### src/rtl/mdu_pkg.sv
// mdu_pkg: shared MDU op encoding and sequencer state for the decoder and mdu_seq.
package mdu_pkg;
    typedef enum logic [1:0] {
        MDU_MULTU = 2'b00,
        MDU_MULT  = 2'b01,
        MDU_DIVU  = 2'b10,
        MDU_DIV   = 2'b11
    } mdu_op_e;

    typedef enum logic [1:0] {
        IDLE = 2'b00,
        RUN  = 2'b01,
        FIX  = 2'b10
    } mdu_state_e;
endpackage

### src/rtl/mdu_seq.sv
// mdu_seq: iterative radix-2 multiply/divide unit owning the HI/LO pair.
// Works on magnitudes for WIDTH cycles, then applies sign fix-up and writes HI/LO atomically.
module mdu_seq
    import mdu_pkg::*;
#(
    parameter int WIDTH = 32
) (
    input  logic             clk,
    input  logic             rst_n,
    input  logic             start,
    input  logic [1:0]       op,
    input  logic [WIDTH-1:0] a,
    input  logic [WIDTH-1:0] b,
    input  logic             abort,
    input  logic             hi_we,
    input  logic             lo_we,
    input  logic [WIDTH-1:0] wdata,
    output logic             busy,
    output logic             done,
    output logic             div_by_zero,
    output logic [WIDTH-1:0] hi,
    output logic [WIDTH-1:0] lo
);
    localparam int CW = $clog2(WIDTH);

    mdu_state_e         state_q, state_d;
    mdu_op_e            op_q, op_d;
    logic [CW-1:0]      cnt_q, cnt_d;
    logic [2*WIDTH-1:0] acc_q, acc_d;
    logic [WIDTH-1:0]   mb_q, mb_d, hi_q, hi_d, lo_q, lo_d;
    logic               sa_q, sa_d, sb_q, sb_d, done_q, done_d, dz_q, dz_d;
    logic               sa_in, sb_in, is_div, b_zero;
    logic [WIDTH:0]     msum, dtrial;
    logic [2*WIDTH-1:0] prod;
    logic [WIDTH-1:0]   rem, quo;

    always_comb begin
        sa_in  = op[0] & a[WIDTH-1];
        sb_in  = op[0] & b[WIDTH-1];
        is_div = op_q[1];
        b_zero = (mb_q == '0);
        msum   = {1'b0, acc_q[2*WIDTH-1:WIDTH]} + (acc_q[0] ? {1'b0, mb_q} : '0);
        dtrial = acc_q[2*WIDTH-1:WIDTH-1] - {1'b0, mb_q};
        prod   = (sa_q ^ sb_q) ? -acc_q : acc_q;
        // Remainder follows the dividend sign; with b == 0 this restores the raw dividend.
        rem    = sa_q ? -acc_q[2*WIDTH-1:WIDTH] : acc_q[2*WIDTH-1:WIDTH];
        quo    = b_zero ? '1 : ((sa_q ^ sb_q) ? -acc_q[WIDTH-1:0] : acc_q[WIDTH-1:0]);
        state_d = state_q;
        op_d    = op_q;
        cnt_d   = cnt_q;
        acc_d   = acc_q;
        mb_d    = mb_q;
        sa_d    = sa_q;
        sb_d    = sb_q;
        hi_d    = hi_q;
        lo_d    = lo_q;
        done_d  = 1'b0;
        dz_d    = 1'b0;
        case (state_q)
            IDLE: begin
                if (start) begin
                    op_d    = mdu_op_e'(op);
                    sa_d    = sa_in;
                    sb_d    = sb_in;
                    acc_d   = {{WIDTH{1'b0}}, (sa_in ? -a : a)};
                    mb_d    = sb_in ? -b : b;
                    cnt_d   = CW'(WIDTH - 1);
                    state_d = RUN;
                end else begin
                    hi_d = hi_we ? wdata : hi_q;
                    lo_d = lo_we ? wdata : lo_q;
                end
            end
            RUN: begin
                if (abort) begin
                    state_d = IDLE;
                end else begin
                    acc_d = is_div ? (dtrial[WIDTH] ? {acc_q[2*WIDTH-2:0], 1'b0}
                                                    : {dtrial[WIDTH-1:0], acc_q[WIDTH-2:0], 1'b1})
                                   : {msum, acc_q[WIDTH-1:1]};
                    cnt_d   = cnt_q - 1'b1;
                    state_d = (cnt_q == '0) ? FIX : RUN;
                end
            end
            FIX: begin
                state_d = IDLE;
                if (!abort) begin
                    hi_d   = is_div ? rem : prod[2*WIDTH-1:WIDTH];
                    lo_d   = is_div ? quo : prod[WIDTH-1:0];
                    done_d = 1'b1;
                    dz_d   = is_div & b_zero;
                end
            end
            default: state_d = IDLE;
        endcase
    end

    always_ff @(posedge clk or negedge rst_n) begin
        if (!rst_n) begin
            state_q <= IDLE;
            op_q    <= MDU_MULTU;
            cnt_q   <= '0;
            acc_q   <= '0;
            mb_q    <= '0;
            sa_q    <= 1'b0;
            sb_q    <= 1'b0;
            hi_q    <= '0;
            lo_q    <= '0;
            done_q  <= 1'b0;
            dz_q    <= 1'b0;
        end else begin
            state_q <= state_d;
            op_q    <= op_d;
            cnt_q   <= cnt_d;
            acc_q   <= acc_d;
            mb_q    <= mb_d;
            sa_q    <= sa_d;
            sb_q    <= sb_d;
            hi_q    <= hi_d;
            lo_q    <= lo_d;
            done_q  <= done_d;
            dz_q    <= dz_d;
        end
    end

    assign busy        = (state_q != IDLE);
    assign done        = done_q;
    assign div_by_zero = dz_q;
    assign hi          = hi_q;
    assign lo          = lo_q;
endmodule

### config.mk
export PLATFORM = asap7
export DESIGN_NAME = mdu_seq
export DESIGN_NICKNAME = d
export VERILOG_FILES = /design/src/rtl/mdu_pkg.sv /design/src/rtl/mdu_seq.sv
export SDC_FILE = /design/constraint.sdc
export NUM_CORES = 1
export LEC_CHECK = 0
export ABC_AREA = 0
export BUFFER_PORTS_ARGS = -buffer_cell BUFx2_ASAP7_75t_R
export CORE_AREA = 1 1 24.6 24.8
export CORNER = BC
export DETAILED_ROUTE_END_ITERATION = 10
export DIE_AREA = 0 0 25.6 25.8
export PLACE_DENSITY = 0.82
export SLEW_MARGIN = 20
export SYNTH_ARGS = -nofsm -noshare
export SYNTH_HDL_FRONTEND = slang
export SYNTH_SLANG_ARGS = --single-unit
### constraint.sdc
# times in ps, capacitances in fF
create_clock -name clk -period 505 [get_ports clk]
set_input_delay 25.25 -clock clk [delete_from_list [all_inputs] [get_ports clk]]
set_output_delay 25.25 -clock clk [all_outputs]
set_load 2 [all_outputs]
==> results_dict.tcl, run 1 <==
set metrics [dict create \
    drtAntennaViolNets 0 \
    cell_internal_pwr_uw 2780 \
    die_area_um2 660 \
    power_density_nw_per_um2 15900 \
    wl_per_cell_um 2.72 \
    numPortBuffers 170 \
    layout-drive-gt1-share_pct 45.1 \
    ys_ff_latch 172 \
    critPathSlowestCell "DFFASRHQNx1" \
    grtUsageTotal_pct 13.3 \
    power.leakage_uw 0.191 \
    die_h_um 25.8 \
    fin_skew_ps 23.8 \
    fmax_ghz 2.17 \
    fin_tns_setup_ps 0 \
    status "complete, but fails checks" \
    combinationalPowerShare_pct 67.5 \
    timing.final.crit_share_pct 91.2 \
    clock_latency_ps 79 \
    grt_pass1_vias 20500 \
    rsz0062_at_grt "false" \
    avgViaCountPerCell 8.55 \
    syn_inst 2228 \
    grt_max_degree 78 \
    drc 0 \
    area_delta_synth_final_pct 12.4 \
    dpl.hpwl_um 5600 \
    cts.sinks 172 \
    routed_wl_um 7540 \
    yosysSeqAreaShare_pct 23.7 \
    cp_top_family "simple AND/OR/NAND/NOR gates" \
    synth_area_um2 275 \
    worstSetupStartpointType "register" \
    cap_violations 0 \
    avgSynthCellArea_um2 0.123 \
    hold_viol_final 6 \
    relSlewSlack_pct 13.8 \
    clock-root-buffer "BUFx8" \
    power.share.switching_pct 43.2 \
    hold_path.class "in2reg" \
    tightestPinTransition_ps 276 \
    vias 23700 \
    crit_path_max_incr_delay_ps 65 \
    drv_slew 0 \
    fp.dieW_um 25.6 \
    numCtsBuffers 17 \
    pwr-share-seq_pct 19.9 \
    p_sw_uw 2120 \
    dp_cells 2604 \
    final_area_um2 309 \
    cpMostUsedCell "XNOR2x2" \
    final_cells 2773 \
    start_util_pct 49.7 \
    grt_pass1_wl_um 11200 \
    holdWs_ps -2.88 \
    globalplace.congestion 0.667 \
    crit_chain "BUFx6f > NOR2x1 > XNOR2x2 > AO32x1 > AND2x2 > OA211x2 > OR3x1 > NAND3x1 > AO31x2 > XNOR2x2 > AO221x1" \
    coreArea_um2 553 \
    synthArstFlopShare_pct 100 \
    num_rows 87 \
    cts_tree "built" \
    setup_viol 0 \
    n_antenna_cell 0 \
    arrival_ps 509 \
    critPathRequiredTime_ps 554 \
    crit_buf_inv 1 \
    grt-ovfl-total 0 \
    vdd_ir_drop_max_uv 5050 \
    cts_buffer_depth 2 \
    crit_fanout 73 \
    htree_levels 4 \
    yosysWarnings 1 \
    nNetsFinal 2692 \
    violations "hold timing" \
    detail_route.first_pass.iterations 4 \
    drt-initial-drc-count 770 \
    synthDistinctLibCells 48 \
    path_class "reg2reg" \
    synthFlopType "DFFASRHQNx1" \
    fin_crit_ps 460 \
    end_kind "register" \
    placed_cell_area_um2 290 \
    power_frac_clock_pct 12.6 \
    io_pins 171 \
    clk_pin_slew_worst_paths_ps 14 \
]
-- path summary, 6_finish.rpt --
check | start | endpoint | slack [ps] | depth (start not counted)
setup reg to reg | acc_q[0]$_DFFE_PN0P_ | acc_q[60]$_DFFE_PN0P_ | 45 | 11
hold / removal | wdata[17] | lo[17]$_DFFE_PN0P_ | -3 | 5
setup / recovery | acc_q[0]$_DFFE_PN0P_ | acc_q[60]$_DFFE_PN0P_ | 45 | 11
min in group asynchronous | rst_n | acc_q[19]$_DFFE_PN0P_ | 0.6 | 5
hold reg to reg | hi[17]$_DFFE_PN0P_ | hi[17]$_DFFE_PN0P_ | 40 | 1
max in group asynchronous | rst_n | acc_q[59]$_DFFE_PN0P_ | 422 | 5
-- layer usage --
layer,vias to the layer above,track usage [%],wire length (µm)
M5,8,3.45,253
M2,12800,30.9,2400
M7,-,0,0
M6,0,0,4
M4,227,4.04,1220
M3,2288,26.4,3660
M1,8346,-,-
-- worst register-to-register path, stage delays in order, from the launching register on --
cell         delay (ps)
DFFASRHQNx1          65
BUFx6f               31
NOR2x1              111
XNOR2x2              32
AO32x1               33
AND2x2               22
OA211x2              24
OR3x1                31
NAND3x1              22
AO31x2               18
XNOR2x2              20
AO221x1              20
-- metrics by stage --
step / hold WS [ps] / utilization, % / setup slack, ps / total power [µW]
3_3_place_gp: 34.3 / 52.4 / 97.4 / 4150
5_1_grt: 0.0858 / 55.8 / 53.2 / 5000
4_1_cts: 0.0959 / 55.1 / 88.2 / 4810
2_1_floorplan: 8.35 / - / 42.4 / 3790
6_report: -2.88 / 55.8 / 44.6 / 4900
3_5_place_dp: 37.1 / 52.4 / 93.0 / 4190
-- logic make-up (layout without fill, tap and decap cells) --
group	Yosys count	in the layout	synth area share (%)
XOR/XNOR	256	256	15.0
AO/OA/AOI/OAI	736	736	29.6
adder cells (fa/ha/maj)	29	29	1.44
buffers and inverters	342	542	7.34
AND/OR/NAND/NOR	692	692	22.9
other	1	172	0.0159
flip-flops	172	172	23.7
-- cells in the mapped netlist, types with 4 or more instances --
| cell type | count | area, µm² |
|---|---|---|
| AO21x1 | 269 | 23.5 |
| XNOR2x2 | 189 | 30.3 |
| DFFASRHQNx1 | 172 | 65.2 |
| INVx1 | 170 | 7.44 |
| AND2x2 | 167 | 14.6 |
| BUFx2 | 165 | 12.0 |
| OA21x2 | 151 | 15.4 |
| AND3x1 | 105 | 9.19 |
| NOR2x1 | 104 | 9.10 |
| NAND2x1 | 100 | 8.75 |
| OA211x2 | 69 | 8.05 |
| XOR2x2 | 67 | 10.7 |
| OR2x2 | 63 | 5.51 |
| OR3x1 | 56 | 4.90 |
| AO32x1 | 49 | 5.72 |
| AOI21x1 | 44 | 5.13 |
| AND4x1 | 43 | 4.39 |
| OAI21x1 | 36 | 4.20 |
| MAJx2 | 27 | 3.54 |
| OA22x2 | 26 | 3.79 |
| AO221x1 | 19 | 2.77 |
| AND5x1 | 15 | 1.75 |
| OAI22x1 | 14 | 2.04 |
| AO22x1 | 13 | 1.71 |
| AOI211x1 | 11 | 1.92 |
| OR5x1 | 10 | 1.17 |
| AO222x2 | 9 | 1.57 |
| OR4x1 | 9 | 0.919 |
| AO31x2 | 7 | 1.63 |
| OA31x2 | 6 | 1.31 |
| AOI22x1 | 4 | 0.583 |
| BUFx3 | 4 | 0.350 |
| NAND3x1 | 4 | 0.642 |
| NOR3x1 | 4 | 0.642 |
| OR3x4 | 4 | 0.525 |
-- cell type report --
cell class,count,area (µm²)
fillers,2662,244
multi-input cells,1713,189
flip-flops and latches,172,65.2
repair buffers,340,25.5
tie cells,172,7.52
inverters,170,7.44
clock buffers,18,5.48
well taps,174,5.07
clock inverters,14,3.21
-- layout by cell type, fill, tap and decap left out, types with 4 or more instances in the layout --
master | synthesis | routed
BUFx2 | 165 | 306
AO21x1 | 269 | 269
XNOR2x2 | 189 | 189
DFFASRHQNx1 | 172 | 172
TIEHIx1 | 1 | 172
INVx1 | 170 | 170
AND2x2 | 167 | 167
OA21x2 | 151 | 151
AND3x1 | 105 | 105
NOR2x1 | 104 | 104
NAND2x1 | 100 | 100
OA211x2 | 69 | 69
XOR2x2 | 67 | 67
OR2x2 | 63 | 63
OR3x1 | 56 | 56
AO32x1 | 49 | 49
AOI21x1 | 44 | 44
AND4x1 | 43 | 43
OAI21x1 | 36 | 36
BUFx3 | 4 | 31
MAJx2 | 27 | 27
OA22x2 | 26 | 26
AO221x1 | 19 | 19
BUFx16f | 0 | 16
AND5x1 | 15 | 15
OAI22x1 | 14 | 14
AO22x1 | 13 | 13
AOI211x1 | 11 | 11
OR5x1 | 10 | 10
OR4x1 | 9 | 9
AO222x2 | 9 | 9
AO31x2 | 7 | 7
OA31x2 | 6 | 6
NAND3x1 | 4 | 4
AOI22x1 | 4 | 4
NOR3x1 | 4 | 4
OR3x4 | 4 | 4
-- flip-flops by register name, indices dropped and copies added, names as in the netlist, 2 cells and up --
name and flops:
acc_q 64, cnt_q 5, hi 32, lo 32, mb_q 32, state_q 2
-- power groups by stage --
| stage | clock (µW) | combinational [µW] | sequential (µW) |
|---|---|---|---|
| 6_report | 616 | 3310 | 974 |
| 5_1_grt | 631 | 3390 | 983 |
| 2_1_floorplan | 0 | 3000 | 789 |
| 4_1_cts | 611 | 3240 | 965 |
| 3_3_place_gp | 0 | 3180 | 968 |
| 3_5_place_dp | 0 | 3210 | 975 |
-- what timing repair did --
item | CTS | global route
hold buffers | 85 | 52
gates resized for setup | 0 | 0
setup buffers | 0 | 0
hold endpoints to repair | 115 | 53
(Power assumes the default switching activity.)
==> inputs of run 2 (changes only) <==
Clock period 505 ps to 485 ps, I/O delays scaled along.
==> results_dict.tcl, run 2 (synthesis results as in run 1) <==
set metrics [dict create \
    n_antenna_cell 0 \
    coreArea_um2 553 \
    dpl.hpwl_um 5560 \
    placed_cell_area_um2 290 \
    status "complete, but fails checks" \
    wl_per_cell_um 2.69 \
    clock-root-buffer "BUFx8" \
    holdWs_ps -0.244 \
    final_core_util_pct 55.5 \
    violations "hold timing" \
    start_util_pct 49.7 \
    cap_violations 0 \
    timing.final.crit_share_pct 87.8 \
    routed_wl_um 7410 \
    clk_pin_slew_worst_paths_ps 11 \
    end_kind "register" \
    vias 23500 \
    rsz0062_at_grt "false" \
    vdd_ir_drop_max_uv 5900 \
    grt_max_degree 96 \
    grtUsageTotal_pct 13.2 \
    drv_slew 0 \
    combinationalPowerShare_pct 67.7 \
    nNetsFinal 2671 \
    clock_latency_ps 64 \
    layout-drive-gt1-share_pct 44.6 \
    fin_crit_ps 426 \
    fin_skew_ps 6.42 \
    wl_m4_um 1200 \
    critPathRequiredTime_ps 530 \
    crit_fanout 49 \
    avgViaCountPerCell 8.54 \
    worstSetupStartpointType "register" \
    grt-ovfl-total 0 \
    dp_cells 2607 \
    largest_reg_flops 64 \
    ctsHoldBuffers 113 \
    setup_viol 0 \
    drtAntennaViolNets 0 \
    cts_tree "built" \
    globalplace.congestion 0.654 \
    cts_setup_buffers 0 \
    cts_buffer_depth 2 \
    fmax_ghz 2.35 \
    fp.dieW_um 25.6 \
    htree_levels 4 \
    cell_internal_pwr_uw 2890 \
    final_common_cell "BUFx2" \
    power.share.switching_pct 43.1 \
    final_area_um2 307 \
    power_density_nw_per_um2 16500 \
    die_area_um2 660 \
    detail_route.first_pass.iterations 6 \
    hold_viol_final 1 \
    tightestPinTransition_ps 303 \
    grt_pass1_vias 20600 \
    final_cell_mix "BUFx2, AO21x1, XNOR2x2" \
    power.leakage_uw 0.190 \
    hold_path.class "in2async" \
    wl_m2_um 2370 \
    numCtsBuffers 17 \
    power_frac_clock_pct 12.4 \
    area_delta_synth_final_pct 11.9 \
    drt-initial-drc-count 700 \
    num_rows 87 \
    grt_pass1_wl_um 11100 \
    io_pins 171 \
    path_class "reg2reg" \
    post_cts_resized 0 \
    regMostFlops "acc_q" \
    m3WireLength_um 3600 \
    pwr-share-seq_pct 19.9 \
    relSlewSlack_pct 5.43 \
    arrival_ps 471 \
    numPortBuffers 170 \
    fin_tns_setup_ps 0 \
    p_sw_uw 2190 \
    die_h_um 25.8 \
    final_cells 2752 \
    cts.sinks 172 \
    drc 0 \
]
run 2: changes by cell type in the layout (fill, tap and decap cells not counted), sizes merged:
cell	change
BUF	-20
INV	-1
run 2: routing by layer:
layer  up-vias  global-route usage [%]
M7           -                       0
M6           0                       0
M5           2                    3.25
M4         238                    3.84
M3        2274                    26.7
M2       12700                    30.7
M1        8304                       -
run 2: final timing paths:
check                                         to  slack, ps            startpoint  cells past startpoint
min in group clk           acc_q[31]$_DFFE_PN0P_          4                 a[31]                      4
setup reg to reg           acc_q[62]$_DFFE_PN0P_         59  acc_q[0]$_DFFE_PN0P_                     12
hold reg to reg               hi[17]$_DFFE_PN0P_         40    hi[17]$_DFFE_PN0P_                      1
max in group asynchronous     hi[31]$_DFFE_PN0P_        385                 rst_n                      4
setup / recovery           acc_q[62]$_DFFE_PN0P_         59  acc_q[0]$_DFFE_PN0P_                     12
hold / removal              acc_q[4]$_DFFE_PN0P_       -0.2                 rst_n                      4
run 2: critical path, cell delays in order (launching register included):
cell and delay (ps):
DFFASRHQNx1 64, BUFx6f 28, BUFx3 55, NOR2x1 19
XNOR2x2 28, AO32x1 23, AND2x2 19, AND3x1 18
AO21x1 19, AO21x1 18, XNOR2x2 26, NAND2x1 7
AND3x1 19
run 2: stage by stage:
step	hold WS [ps]	setup WS, ps	total power (µW)
6_report	-0.244	59.4	5070
3_5_place_dp	39.7	83.4	4360
3_3_place_gp	39.2	88.5	4320
4_1_cts	0.0353	78.5	5010
5_1_grt	1.95	63.6	5190
2_1_floorplan	7.35	22.4	3950
run 2: power by group through the flow:
| stage | logic, µW | registers (µW) | clock network (µW) |
|---|---|---|---|
| floorplan | 3120 | 822 | 0 |
| global placement | 3320 | 1000 | 0 |
| detailed placement | 3350 | 1010 | 0 |
| CTS | 3390 | 999 | 629 |
| global route | 3530 | 1020 | 647 |
| finish | 3440 | 1010 | 628 |
run 2: area by class of cell:
cell class | count | area (µm²)
clock buffer | 19 | 5.61
clock inverter | 13 | 3.13
fill | 2668 | 246
inverter | 170 | 7.44
multi-input combinational | 1713 | 189
sequential | 172 | 65.2
tap | 174 | 5.07
tie | 172 | 7.52
timing repair buffer | 319 | 24.0
